--- src/rtl/dmem_arbiter.sv ---
// -----------------------------------------------------------------------------
// dmem_arbiter
// Shares the single data-memory port between the single-cycle core (default
// owner, zero added latency when uncontended) and a second master (DMA/debug
// loader). DMA is protected against starvation by a wait counter and may lock
// the port for bursts of up to MAX_BURST beats.
//
// Ports:
//   clk, reset            rising-edge clock, asynchronous active-high reset
//   cpu_*  (in)           core data-memory request: W_en/R_en/addr/RW_type/wdata
//   cpu_rdata, cpu_stall  load data to core (combinational), core hold request
//   dma_*  (in)           DMA request: req/we/addr/RW_type/wdata/lock
//   dma_gnt               DMA access issued this cycle (combinational)
//   dma_rdata, dma_rvalid registered DMA read data, valid one cycle after grant
//   mem_*  (out)          muxed request to dmem; mem_dout is its combinational read
// -----------------------------------------------------------------------------
module dmem_arbiter #(
    parameter int unsigned STARVE_LIMIT = 4,
    parameter int unsigned MAX_BURST    = 8
) (
    input  logic        clk,
    input  logic        reset,

    input  logic        cpu_W_en,
    input  logic        cpu_R_en,
    input  logic [31:0] cpu_addr,
    input  logic [2:0]  cpu_RW_type,
    input  logic [31:0] cpu_wdata,
    output logic [31:0] cpu_rdata,
    output logic        cpu_stall,

    input  logic        dma_req,
    input  logic        dma_we,
    input  logic [31:0] dma_addr,
    input  logic [2:0]  dma_RW_type,
    input  logic [31:0] dma_wdata,
    input  logic        dma_lock,
    output logic        dma_gnt,
    output logic [31:0] dma_rdata,
    output logic        dma_rvalid,

    output logic        mem_W_en,
    output logic        mem_R_en,
    output logic [31:0] mem_addr,
    output logic [2:0]  mem_RW_type,
    output logic [31:0] mem_din,
    input  logic [31:0] mem_dout
);

    localparam int unsigned DATA_W  = 32;
    localparam int unsigned WAIT_W  = 4;
    localparam int unsigned BURST_W = 8;

    typedef enum logic [0:0] {
        S_IDLE      = 1'b0,
        S_DMA_BURST = 1'b1
    } state_t;

    state_t               state_q, state_d;
    logic [WAIT_W-1:0]    wait_cnt_q, wait_cnt_d;
    logic [BURST_W-1:0]   burst_cnt_q, burst_cnt_d;
    logic                 cpu_owed_q, cpu_owed_d;
    logic [DATA_W-1:0]    dma_rdata_q, dma_rdata_d;
    logic                 dma_rvalid_q, dma_rvalid_d;

    logic                 cpu_req;
    logic                 cpu_granted;
    logic                 dma_granted;
    logic [BURST_W-1:0]   burst_inc;

    assign cpu_req   = cpu_W_en | cpu_R_en;
    assign burst_inc = burst_cnt_q + BURST_W'(1);

    // Owner selection; nothing is granted while reset is asserted.
    always_comb begin
        cpu_granted = 1'b0;
        dma_granted = 1'b0;
        if (!reset) begin
            case (state_q)
                S_IDLE: begin
                    if (cpu_req && dma_req) begin
                        // A forced burst exit owes the CPU the next conflict.
                        if (!cpu_owed_q && (wait_cnt_q == WAIT_W'(STARVE_LIMIT)))
                            dma_granted = 1'b1;
                        else
                            cpu_granted = 1'b1;
                    end else if (cpu_req) begin
                        cpu_granted = 1'b1;
                    end else if (dma_req) begin
                        dma_granted = 1'b1;
                    end
                end
                S_DMA_BURST: begin
                    // CPU only gets the port once DMA stops requesting.
                    if (dma_req)
                        dma_granted = 1'b1;
                    else if (cpu_req)
                        cpu_granted = 1'b1;
                end
                default: begin
                    cpu_granted = 1'b0;
                    dma_granted = 1'b0;
                end
            endcase
        end
    end

    assign dma_gnt   = dma_req & dma_granted;
    assign cpu_stall = cpu_req & ~cpu_granted;
    assign cpu_rdata = cpu_granted ? mem_dout : '0;

    // Memory-port mux; all-zero when nobody owns the port.
    always_comb begin
        mem_W_en    = 1'b0;
        mem_R_en    = 1'b0;
        mem_addr    = '0;
        mem_RW_type = '0;
        mem_din     = '0;
        if (cpu_granted) begin
            mem_W_en    = cpu_W_en;
            mem_R_en    = cpu_R_en;
            mem_addr    = cpu_addr;
            mem_RW_type = cpu_RW_type;
            mem_din     = cpu_wdata;
        end else if (dma_gnt) begin
            mem_W_en    = dma_we;
            mem_R_en    = ~dma_we;
            mem_addr    = dma_addr;
            mem_RW_type = dma_RW_type;
            mem_din     = dma_wdata;
        end
    end

    // Next-state: FSM, starvation/burst counters and DMA read capture.
    always_comb begin
        state_d      = state_q;
        wait_cnt_d   = wait_cnt_q;
        burst_cnt_d  = burst_cnt_q;
        cpu_owed_d   = cpu_owed_q;
        dma_rdata_d  = dma_rdata_q;
        dma_rvalid_d = 1'b0;

        if (dma_gnt)
            wait_cnt_d = '0;
        else if (dma_req && (wait_cnt_q < WAIT_W'(STARVE_LIMIT)))
            wait_cnt_d = wait_cnt_q + WAIT_W'(1);

        if (cpu_granted)
            cpu_owed_d = 1'b0;

        if (dma_gnt && !dma_we) begin
            dma_rdata_d  = mem_dout;
            dma_rvalid_d = 1'b1;
        end

        case (state_q)
            S_IDLE: begin
                if (dma_gnt && dma_lock) begin
                    if (MAX_BURST <= 1) begin
                        // First beat already exhausts the burst allowance.
                        burst_cnt_d = '0;
                        cpu_owed_d  = 1'b1;
                    end else begin
                        state_d     = S_DMA_BURST;
                        burst_cnt_d = BURST_W'(1);
                    end
                end
            end
            S_DMA_BURST: begin
                if (!dma_req || !dma_lock) begin
                    state_d     = S_IDLE;
                    burst_cnt_d = '0;
                end else if (burst_inc == BURST_W'(MAX_BURST)) begin
                    // Last allowed beat is still granted, then forced out.
                    state_d     = S_IDLE;
                    burst_cnt_d = '0;
                    cpu_owed_d  = 1'b1;
                end else begin
                    burst_cnt_d = burst_inc;
                end
            end
            default: begin
                state_d     = S_IDLE;
                burst_cnt_d = '0;
            end
        endcase
    end

    always_ff @(posedge clk or posedge reset) begin
        if (reset) begin
            state_q      <= S_IDLE;
            wait_cnt_q   <= '0;
            burst_cnt_q  <= '0;
            cpu_owed_q   <= 1'b0;
            dma_rdata_q  <= '0;
            dma_rvalid_q <= 1'b0;
        end else begin
            state_q      <= state_d;
            wait_cnt_q   <= wait_cnt_d;
            burst_cnt_q  <= burst_cnt_d;
            cpu_owed_q   <= cpu_owed_d;
            dma_rdata_q  <= dma_rdata_d;
            dma_rvalid_q <= dma_rvalid_d;
        end
    end

    assign dma_rdata  = dma_rdata_q;
    assign dma_rvalid = dma_rvalid_q;

endmodule

--- config.mk ---
export PLATFORM = asap7
export DESIGN_NAME = dmem_arbiter
export DESIGN_NICKNAME = d
export VERILOG_FILES = /design/src/rtl/dmem_arbiter.sv
export SDC_FILE = /design/constraint.sdc
export NUM_CORES = 1
export LEC_CHECK = 0
export BUFFER_PORTS_ARGS = -buffer_cell BUFx2_ASAP7_75t_R
export CAP_MARGIN = 5
export CORE_AREA = 0.8 0.8 10.6 13.2
export CORNER = BC
export CTS_CLUSTER_SIZE = 20
export DETAILED_ROUTE_END_ITERATION = 6
export DIE_AREA = 0 0 11.4 14
export GPL_TIMING_DRIVEN = 0
export PLACE_DENSITY = 0.77
export SYNTH_ARGS = -nofsm -noshare
export SYNTH_HDL_FRONTEND = slang
export SYNTH_SLANG_ARGS = --single-unit
export TNS_END_PERCENT = 100
--- constraint.sdc ---
# times in ps, capacitances in fF
create_clock -name clk -period 320 [get_ports clk]
set_input_delay 16 -clock clk [delete_from_list [all_inputs] [get_ports clk]]
set_output_delay 16 -clock clk [all_outputs]
set_load 2 [all_outputs]
After elaboration in Yosys (flattened, before gate mapping)
Cells that the tools add are included.

word-level totals
  output and inout port bits = 136
  flip-flop bits (word level) = 47

cells by class
  bitwise logic cells = 6
  add/sub/neg operators = 2
  eq/ne operators = 3
  reductions and logical operators = 11
  muxes and demuxes = 38
  $lt $le $gt $ge = 1

operators by type and width
  kind                                                                    count
  32-bit two-way mux                                                      5
  8-bit two-way mux                                                       3
  1-bit two-way mux                                                       22
  8-bit case mux with 2 select lines                                      1
  8-bit by 1-bit adder with 8-bit output (second input constant)          1
  8-bit by 4-bit equality test with 1-bit output (second input constant)  1
  4-bit two-way mux                                                       2
  3-bit two-way mux                                                       2
  1-bit case mux with 2 select lines                                      3
  1-bit logical AND                                                       5
  4-bit by 1-bit adder with 4-bit output (second input constant)          1
  4-bit by 3-bit equality test with 1-bit output (second input constant)  1
  1-bit logical NOT                                                       4
  4-bit by 3-bit < comparator with 1-bit output (second input constant)   1
  1-bit inverter                                                          3
  1-bit bitwise AND                                                       2
  2-bit inequality test (second input constant)                           1
  2-bit nonzero test                                                      1
  1-bit logical OR                                                        1
  1-bit OR                                                                1

Depth between registers and ports, before layout
Gate-level depths: netlist (run 1).

  word-level depth = 10
  depth in mapped cells = 7

Worst setup path after synthesis (run 1)
Ideal clock, no wire load.

  path type = input port to output port
  start point = input port reset
  end point = output port mem_addr[22]
  setup slack = 60.7 ps
  data arrival time = 243.3 ps
  stages = 6
  path buffers = 2
  cell sequence = INVx1 NAND2x1 AOI21x1 BUFx2 BUFx2 AO22x2

on the way
  word-level cells in the longest chain between the ends = 4
  elaborated cells on any way between the ends = 5

ends and longest elaborated chain
  what                line  RTL
  start, declared     22    input logic reset,
  1-bit two-way mux   78    if (!reset) begin
  1-bit bitwise AND   108   assign dma_gnt = dma_req & dma_granted;
  net dma_gnt         38    output logic dma_gnt,
  32-bit two-way mux  125   end else if (dma_gnt) begin
  32-bit two-way mux  119   if (cpu_granted) begin
  end, declared       44    output logic [31:0] mem_addr,

The timed path passes the listed nets, and every way through them passes these cells.

Worst setup path after layout (run 1)
  start point = register wait_cnt_q[3]
  end point = output port mem_din[24]

on the way
  word-level cells in the longest chain between the ends = 9
  elaborated cells on any way between the ends = 13

ends and longest elaborated chain
  what                                              line  RTL
  start, declared                                   60    logic [WAIT_W-1:0] wait_cnt_q, wait_cnt_d;
  start signal, assigned                            199   wait_cnt_q <= wait_cnt_d;
  4-bit by 3-bit equality test with 1-bit output *  83    if (!cpu_owed_q && (wait_cnt_q == WAIT_W'(STARVE_LIMIT)))
  1-bit logical AND *                               83
  1-bit two-way mux                                 83
  1-bit two-way mux                                 81    if (cpu_req && dma_req) begin
  1-bit case mux with 2 select lines                79    case (state_q)
  1-bit two-way mux                                 78
  1-bit bitwise AND                                 108
  32-bit two-way mux                                125
  32-bit two-way mux *                              119
  end, declared                                     46    output logic [31:0] mem_din,

Every way passes the cells marked *; elsewhere a longest branch is shown, timed or not.

==> results of run 1 <==
## placed cells by master (no fill, tap or decap), types with 3 or more instances in the layout
| cell | synthesis | layout |
|---|---|---|
| AO22x2 | 67 | 67 |
| BUFx6f | 8 | 8 |
| AND2x2 | 34 | 34 |
| BUFx2 | 14 | 356 |
| OA21x2 | 37 | 37 |
| NAND2x1 | 3 | 3 |
| OR2x2 | 35 | 35 |
| INVx1 | 47 | 47 |
| NOR2x1 | 10 | 10 |
| AO21x1 | 10 | 10 |
| TIEHIx1 | 1 | 47 |
| BUFx4 | 0 | 5 |
| DFFASRHQNx1 | 47 | 47 |
| OR3x1 | 3 | 3 |
| AND3x1 | 5 | 5 |
| OAI21x1 | 4 | 4 |
## synth_stat cells
cell	number	area (um2)
AO22x2	67	9.77
DFFASRHQNx1	47	17.8
INVx1	47	2.06
OA21x2	37	3.78
OR2x2	35	3.06
AND2x2	34	2.97
BUFx2	14	1.02
AO21x1	10	0.875
NOR2x1	10	0.875
BUFx6f	8	1.17
AND3x1	5	0.437
OAI21x1	4	0.467
NAND2x1	3	0.262
OR3x1	3	0.262
AND4x1	2	0.204
AO221x1	2	0.292
AO32x1	2	0.233
AOI21x1	2	0.233
BUFx3	2	0.175
OR4x1	2	0.204
XNOR2x2	2	0.321
AO211x2	1	0.233
AO22x1	1	0.131
BUFx4f	1	0.117
OA211x2	1	0.117
OR5x1	1	0.117
TIEHIx1	1	0.0437
## layer usage
metal	part of all wire, %	wire [um]	vias to the layer above	track usage (%)
M1	-	-	1927	-
M2	29	512	2634	24.2
M3	49	850	450	27.0
M4	15	265	150	6.73
M5	6.9	120	0	5.03
M6	0	0	0	0
M7	0	0	-	0
## kinds of logic after synthesis
| kind of cell | synth area share (%) |
|---|---|
| AO/OA/AOI/OAI | 34.1 |
| XOR/XNOR | 0.679 |
| AND/OR/NAND/NOR | 17.8 |
| buffers and inverters | 9.60 |
| flip-flops | 37.7 |
| other | 0.0926 |
## layout make-up
cell class / count / area [um2] / area share, %
plain buffers: 25 / 2.48 / 3.18
clock buffers: 6 / 0.583 / 0.749
clock inverters: 2 / 0.190 / 0.243
inverters: 47 / 2.06 / 2.64
multi-input cells: 224 / 24.8 / 31.9
flip-flops and latches: 47 / 17.8 / 22.9
well taps: 90 / 2.62 / 3.37
tie cells: 47 / 2.06 / 2.64
repair buffers: 343 / 25.3 / 32.4
## power by group through the flow
stage	combinational [mW]	sequential [mW]	clock [mW]
after floorplan	0.385	0.369	0
final	0.634	0.366	0.123
after detailed placement	0.624	0.373	0
after global placement	0.618	0.373	0
after CTS	0.636	0.366	0.124
after global routing	0.660	0.370	0.130
## how the worst max path moves through the flow
stage / startpoint / endpoint / slack [ps] / depth (start not counted)
finish: wait_cnt_q[3] / mem_din[24] / 28 / 8
global route: wait_cnt_q[3] / mem_din[23] / 20 / 8
CTS: wait_cnt_q[3] / mem_din[31] / 29 / 8
detailed placement: reset / mem_addr[26] / 51 / 9
global placement: reset / mem_addr[26] / -2 / 8
floorplan: reset / mem_addr[22] / 61 / 6
## worst reg2reg max path, stage delays in order (launching register included)
cell         delay, ps
DFFASRHQNx1         49
INVx1               11
OR5x1               46
AO211x2             27
INVx1               23
BUFx2               31
OA21x2              22
## through the flow
stage / setup WS [ps] / total power, mW / hold slack, ps / TNS [ps] / area (um2)
after floorplan: 60.7 / 0.754 / 30.1 / 0 / 49.3
after global placement: -2.40 / 0.991 / 38.1 / -13.2 / 74.3
after detailed placement: 51.0 / 0.997 / 38.9 / 0 / 74.7
after CTS: 29.3 / 1.13 / 3.91 / 0 / 77.9
after global routing: 20.1 / 1.16 / 6.17 / 0 / 77.9
final: 27.6 / 1.12 / 4.42 / 0 / 77.9
## flip-flops by register name, summed over array words and instances, names as in the netlist
| signal | cells |
|---|---|
| wait_cnt_q | 4 |
| dma_rvalid | 1 |
| dma_rdata | 32 |
| burst_cnt_q | 8 |
| state_q | 1 |
| cpu_owed_q | 1 |
## repair_timing
action                     in CTS  in global routing
hold endpoints to repair       33                  0
hold buffers                   33                  0
setup endpoints to repair       0                  0
==> reports/summary.txt, run 1 <==
deepest clock path buffer count = 2
final setup fails = 0
critical path's top delay family = compound AO/OA/AOI/OAI gates
Clock Pin Slew Worst Setup and Hold Paths = 20 ps
Layout Cells excl Fill = 831
Gate power share = 56.5%
worst vdd ir = 4.76 mV
Final Hold Vio Count = 0
Rel. slew slack = 58.2%
CP Capture Type = output pin
worst-path fanout max = 10
first-pass GRT wire length = 2630 um
Reg-to-Reg End = dma_rdata[5]
post-layout min period = 292 ps
Yosys cell types = 27
Worst path slowest cell = DFFASRHQNx1
synthesized area = 47.2 um2
Pins Over Slew Limit = 0
starting density of the core = 39.8%
status = finished, final reports clean
nets = 913
number of global-route vias before repair = 5021
CTS Buf Count = 5
die span in y = 14 um
sequential fraction of the synthesis area = 37.7%
register bit total from synthesis = 47
Sw Ratio = 36.1%
critical path type = flop to output pin
Filler cells = 632
crit-path cells = INVx1, OR5x1, AO21x1, OA211x2, BUFx6f, BUFx6f, AO22x2, BUFx2
# rows = 45
Reg power frac = 32.6%
critical path data arrival time = 276 ps
yosys warns = 1
Hold/Removal Path Class = input pin to async pin
Reg2Reg Depth = 6
layout cell share with drive strength beyond 1 = 74.6%
post-synthesis average cell area = 0.137 um2
Vias = 5161
worst reg2reg path startpoint = wait_cnt_q[3]
CTS tree = built
Peak Freq = 3.42 GHz
Buf+Inv Stages, Crit Path = 4
# H-tree levels = 2
Final Skew = 2.96 ps
Total GRT Usage = 12.9%
vias per cell = 6.21
clock root buffer = BUFx4
RePlAce Congestion = 0.591
Startpoint Class = flop
Routed WL = 1750 um
DP HPWL = 1470 um
Critical Path Most Common Cell = BUFx6f
die area = 160 um2
switching pwr = 0.406 mW
I/O pins = 309
Core Util, Final = 65.6%
Least-Margin Pin Slew = 134 ps
RSZ-0062 raised after global routing = false
post-CTS setup buffer count = 0
post-DR wirelength/cell = 2.10 um
WP data required = 304 ps
DRT Pass-1 Iters = 4
Core Region = 119 um2
Clk pwr share = 11.0%
PortBufs = 308
Power Internal = 0.717 mW
PostCTS Resize Cnt = 0
dpl cells = 790
Antenna Cells = 0
clock sink count = 47
crit-path max cell delay = 49 ps
Worst-Skew Late Latency = 44 ps
period utilization = 91.4%
Post-DRT Antenna Nets = 0
Post-Synthesis Cells = 344
die width = 11.4 um
Leak = 43.3 nW
max-cap check violation count = 0
pwr dens = 14400 nW/um2
total congestion overflow = 0
DRC errors left = 0
Starting DRT DRC Count = 49
Syn-to-layout area delta = 64.9%
largest net degree at the start of global routing = 22
worst reg-to-reg setup slack = 100 ps
No activity file was read; power rests on OpenSTA's default activity.
==> run 2, diff against run 1 <==
- CORE_AREA: 0.8 0.8 10.6 13.2 -> 0.8 0.8 10.4 13
- CTS_BUF_LIST: unset -> BUFx4_ASAP7_75t_R
- DIE_AREA: 0 0 11.4 14 -> 0 0 11.2 13.8
- PLACE_DENSITY: 0.77 -> 0.8
==> run 2 against run 1 <==
Sequential power is essentially flat. Sequential share of layout area shrank 0.051 points. Cell count grew 0.12%. Core utilization grew 1.6 points. Flip-flop and latch count is the same. Worst hold slack lost 0.092 ps. Via count shrank 0.54%. First-iteration DRC count grew 110%. Clock skew shrank 0.66 ps. Power shrank 0.36%. Worst setup slack gained 0.62 ps. Highest routed layer unchanged.
==> reports/summary.txt, run 2 (same netlist as run 1, synthesis figures left out) <==
crit-path max cell delay = 49 ps (about the same)
M2 wire length = 478 um (-6.6%)
post-CTS setup buffer count = 0 (unchanged)
Worst setup endpoint = mem_din[21]
Starting DRT DRC Count = 104 (+110%)
nets = 914 (+0.11%)
Buf+Inv Stages, Crit Path = 4 (unchanged)
Crit. path cell count = 8 (unchanged)
worst reg-to-reg setup slack = 97 ps (-3 ps)
PnR Total Power = 1.12 mW (-0.36%)
DRT Pass-1 Iters = 3 (-1)
Pins Over Slew Limit = 0 (unchanged)
DRC errors left = 0 (unchanged)
Critical Path Most Common Cell = BUFx6f
worst setup path start = wait_cnt_q[3]
footprint of the multi-input gates = 24.8 um2 (unchanged)
Worst path slowest cell = DFFASRHQNx1
final setup fails = 0 (unchanged)
Reg2Reg Depth = 6 (unchanged)
Total GRT Usage = 12.9% (about the same)
CTS Buf Count = 5 (unchanged)
die width = 11.2 um (-1.8%)
post-layout min period = 292 ps (-0.617 ps)
Antenna Cells = 0 (unchanged)
Final WS setup = 28.2 ps (+0.616 ps)
# rows = 45 (unchanged)
PortBufs = 308 (unchanged)
max-cap check violation count = 0 (unchanged)
die area = 155 um2 (-3.2%)
Core Region = 116 um2 (-2.2%)
Setup Slack @ Placement = 80.1 ps (+29.1 ps)
critical path's top delay family = compound AO/OA/AOI/OAI gates
RSZ-0062 raised after global routing = false
Clock Pin Slew Worst Setup and Hold Paths = 19 ps (about the same)
largest net degree at the start of global routing = 21 (-4.5%)
layout cell share with drive strength beyond 1 = 74.7% (about the same)
TNS Setup = 0 ps (unchanged)
Final Skew = 2.30 ps (-0.659 ps)
number of global-route vias before repair = 5145 (+2.5%)
DR WL M3 = 846 um (-0.47%)
Routed WL = 1690 um (-3.4%)
Worst-Skew Late Latency = 43 ps (about the same)
starting density of the core = 40.7% (+0.90 points)
critical path data arrival time = 276 ps (about the same)
clock sink count = 47 (unchanged)
WP data required = 304 ps (about the same)
post-DR wirelength/cell = 2.03 um (-3.5%)
die span in y = 13.8 um (-1.4%)
Hold Slack = 4.32 ps (-0.0917 ps)
I/O pins = 309 (unchanged)
Rel. slew slack = 68.9% (+11 points)
RePlAce Congestion = 0.608 (+2.9%)
Leak = 43.5 nW (+0.36%)
Vias = 5133 (-0.54%)
period utilization = 91.2% (-0.19 points)
Post-DRT Antenna Nets = 0 (unchanged)
pwr dens = 14300 nW/um2 (-0.58%)
worst-path fanout max = 10 (unchanged)
CTS tree = built
most frequent cells in the layout = BUFx2 (356), AO22x2 (67), INVx1 (47), DFFASRHQNx1 (47), TIEHIx1 (47)
Final Hold Vio Count = 0 (unchanged)
M4 wire len = 249 um (-6.0%)
Least-Margin Pin Slew = 99.5 ps (-34.2 ps)
total congestion overflow = 0 (unchanged)
Hold/Removal Path Class = input pin to async pin
Syn-to-layout area delta = 65.3%
Filler cells = 604 (-4.4%)
CP Capture Type = output pin
# H-tree levels = 2 (unchanged)
status = finished, final reports clean
critical path type = flop to output pin
Core Util, Final = 67.2% (+1.6 points)
most common cell after layout, fill and taps aside = BUFx2
Reg-to-Reg End = dma_rdata[14]
vias per cell = 6.17 (-0.66%)
first-pass GRT wire length = 2570 um (-2.4%)
deepest clock path buffer count = 2 (unchanged)
Startpoint Class = flop
DP HPWL = 1410 um (-4.1%)
register area = 17.8 um2 (unchanged)
Peak Freq = 3.43 GHz (+0.21%)
crit-path cells = INVx1, OR5x1, AO21x1, OA211x2, BUFx6f, BUFx6f, AO22x2, BUFx2
clock root buffer = BUFx4
worst reg2reg path startpoint = wait_cnt_q[3]
Largest register FFs = 32 (unchanged)
worst vdd ir = 4.27 mV (-10%)
## run 2: timing repair
item                                   4_1_cts  5_1_grt
hold buffers                                34        0
endpoints found under the hold margin       43        0
resized for setup                            0        0
## run 2: worst register-to-register path: cells and delay by family, from the launching register on
kind | cells | stage delay (ps)
buffers and inverters | 3 | 67
flip-flops | 1 | 49
AND/OR/NAND/NOR | 1 | 46
AO/OA/AOI/OAI | 2 | 48
## run 2: how the worst min path moves through the flow
stage / end / slack [ps] / start / cells after the start
2_1_floorplan: state_q / 30 / dma_lock / 2
3_3_place_gp: cpu_owed_q / 38 / cpu_owed_q / 1
3_5_place_dp: cpu_owed_q / 39 / cpu_owed_q / 1
4_1_cts: wait_cnt_q[2] / 5 / reset / 3
5_1_grt: wait_cnt_q[3] / 6 / reset / 3
6_report: wait_cnt_q[0] / 4 / reset / 3
## run 2: power by group
part           leakage (nW)  switching, mW  internal [mW]
Clock                 0.554         0.0730         0.0480
Combinational          37.4          0.292          0.340
Sequential             5.51         0.0340          0.332
## run 2: final cells by class
| cell class | instances | area share (%) |
|---|---|---|
| Timing Repair Buffer | 344 | 32.6 |
| Multi-Input combinational cell | 224 | 31.8 |
| Buffer | 25 | 3.17 |
| Tap cell | 90 | 3.36 |
| Clock buffer | 6 | 0.784 |
| Clock inverter | 2 | 0.187 |
| Sequential cell | 47 | 22.8 |
| Tie cell | 47 | 2.63 |
| Inverter | 47 | 2.63 |
## run 2: stage by stage
step / area [um2] / cells
6_report: 78.1 / 832
5_1_grt: 78.1 / 832
4_1_cts: 78.1 / 832
3_5_place_dp: 74.9 / 790
3_3_place_gp: 74.3 / 788
2_1_floorplan: 49.3 / 390
## run 2: layer usage
metal,share of wire [%],global-route usage [%],vias to the layer above
M6,0,0,0
M4,15,5.82,160
M3,50,28.7,441
M2,28,23.1,2603
M7,0,0,-
M1,-,-,1929
M5,6.8,4.84,0
==> run 3, diff against run 2 <==
- RECOVER_POWER: unset -> 100
==> run 3 against run 2 <==
Clock power about the same. Worst hold slack got worse by 3.3 ps. Sequential power hardly changed. Worst setup slack got worse by 6.5 ps. Largest power group unchanged.
==> reports/summary.txt, run 3 (same netlist as run 1, synthesis figures left out) <==
die span in y = 13.8 um (unchanged)
Worst path slowest cell = DFFASRHQNx1
Reg2Reg Depth = 6 (unchanged)
RePlAce Congestion = 0.608 (unchanged)
# H-tree levels = 2 (unchanged)
register area = 17.8 um2 (unchanged)
Gate power share = 55.7% (-0.8 points)
# rows = 45 (unchanged)
DR WL M3 = 848 um (+0.24%)
DP HPWL = 1410 um (unchanged)
die area = 155 um2 (unchanged)
PostCTS Resize Cnt = 0 (unchanged)
CTS tree = built
pwr dens = 14300 nW/um2 (about the same)
final setup fails = 0 (unchanged)
I/O pins = 309 (unchanged)
Leak = 41.6 nW (-4.4%)
Syn-to-layout area delta = 62.5%
finished layout cell area = 76.8 um2 (-1.7%)
M4 wire len = 248 um (-0.40%)
Startpoint Class = flop
total congestion overflow = 0 (unchanged)
critical path's top delay family = compound AO/OA/AOI/OAI gates
most frequent cells in the layout = BUFx2 (368), INVx1 (47), DFFASRHQNx1 (47), TIEHIx1 (47), AO22x2 (42)
vias per cell = 6.15 (-0.31%)
Clock Pin Slew Worst Setup and Hold Paths = 19 ps (about the same)
footprint of the multi-input gates = 24.5 um2 (-1.5%)
DRC errors left = 0 (unchanged)
Rel. slew slack = 72.8% (+3.9 points)
worst vdd ir = 4.25 mV (-0.44%)
Least-Margin Pin Slew = 87.1 ps (-12.4 ps)
TNS Setup = 0 ps (unchanged)
clock sink count = 47 (unchanged)
crit-path cells = INVx1, OR5x1, AO21x1, OA211x2, BUFx6f, BUFx2, AO22x1, BUFx2
RSZ-0062 raised after global routing = false
CTS Buf Count = 5 (unchanged)
critical path data arrival time = 282 ps (+6 ps)
die width = 11.2 um (unchanged)
Largest register FFs = 32 (unchanged)
largest net degree at the start of global routing = 21 (unchanged)
post-CTS setup buffer count = 0 (unchanged)
Critical Path Most Common Cell = BUFx2
Filler cells = 633 (+4.8%)
Routed WL = 1690 um (+0.30%)
worst-path fanout max = 10 (unchanged)
PnR Total Power = 1.10 mW (-1.7%)
CP Capture Type = output pin
PortBufs = 308 (unchanged)
Final Skew = 2.19 ps (-0.114 ps)
WP data required = 304 ps (about the same)
Worst-Skew Late Latency = 43 ps (about the same)
Power Internal = 0.704 mW (-2.2%)
Core Region = 116 um2 (unchanged)
number of global-route vias before repair = 5145 (unchanged)
post-DR wirelength/cell = 2.03 um (+0.30%)
layout cell share with drive strength beyond 1 = 71.3% (-3.4 points)
crit-path max cell delay = 49 ps (about the same)
deepest clock path buffer count = 2 (unchanged)
DRT Pass-1 Iters = 3 (unchanged)
Total GRT Usage = 12.9% (unchanged)
Layout Cells excl Fill = 832 (unchanged)
status = finished, final reports clean
Hold/Removal Path Class = input pin to async pin
Pins Over Slew Limit = 0 (unchanged)
nets = 914 (unchanged)
Crit. path cell count = 8 (unchanged)
Sw Ratio = 36.0% (+0.31 points)
dpl cells = 790 (unchanged)
first-pass GRT wire length = 2570 um (unchanged)
starting density of the core = 40.7% (unchanged)
post-layout min period = 298 ps (+6.47 ps)
Starting DRT DRC Count = 90 (-13%)
placed inst area = 74.9 um2 (unchanged)
Reg power frac = 33.2% (+0.5 points)
Core Util, Final = 66.1% (-1.1 points)
clock root buffer = BUFx4
Buf+Inv Stages, Crit Path = 4 (unchanged)
switching pwr = 0.396 mW (-0.84%)
most common cell after layout, fill and taps aside = BUFx2
Peak Freq = 3.35 GHz (-2.2%)
M2 wire length = 477 um (-0.21%)
max-cap check violation count = 0 (unchanged)
Vias = 5117 (-0.31%)
Antenna Cells = 0 (unchanged)
period utilization = 93.2% (+2.0 points)
critical path type = flop to output pin
Final Hold Vio Count = 0 (unchanged)
Post-DRT Antenna Nets = 0 (unchanged)
Clk pwr share = 11.1% (+0.3 points)
-- run 3: power groups by stage --
stage	logic [mW]	clock network [mW]	registers, mW
floorplan	0.385	0	0.369
global placement	0.614	0	0.373
detailed placement	0.622	0	0.372
CTS	0.634	0.123	0.366
global route	0.637	0.130	0.370
finish	0.612	0.122	0.366
-- run 3: timing repair --
| item | CTS | global route |
|---|---|---|
| endpoints found under the hold margin | 43 | 0 |
| hold buffers | 34 | 0 |
| endpoints found under the setup margin | 0 | 0 |
-- run 3: worst min-delay path, delay by kind of cell --
family | cells | cell delay [ps]
buf+inv | 3 | 56
-- run 3: area by class of cell --
type | count | share of cell area (%)
well taps | 90 | 3.42
repair buffers | 344 | 32.7
plain buffers | 25 | 2.47
inverters | 47 | 2.68
flip-flops and latches | 47 | 23.2
tie cells | 47 | 2.68
multi-input cells | 224 | 31.9
clock inverters | 2 | 0.190
clock buffers | 6 | 0.798
-- run 3: per-layer routing --
layer	track usage (%)	up-vias	part of all wire [%]
M7	0	-	0
M6	0	0	0
M5	4.84	0	7.0
M4	5.82	162	15
M3	28.7	452	50
M2	23.1	2574	28
M1	-	1929	-
-- run 3: final timing paths --
| kind | start | to | slack [ps] |
|---|---|---|---|
| setup / recovery | wait_cnt_q[3] | mem_din[21] | 22 |
| hold / removal | reset | wait_cnt_q[2] | 1 |
| setup reg to reg | wait_cnt_q[3] | dma_rdata[14] | 97 |
| hold reg to reg | cpu_owed_q | cpu_owed_q | 39 |
| max in group asynchronous | reset | dma_rdata[12] | 200 |
| min in group clk | mem_dout[5] | dma_rdata[5] | 8 |
-- run 3: through the flow --
step	setup slack, ps	hold slack (ps)
after floorplan	60.7	30.1
after global placement	-2.91	38.0
after detailed placement	80.1	38.9
after CTS	30.1	4.86
after global routing	14.7	2.07
final	21.8	0.988
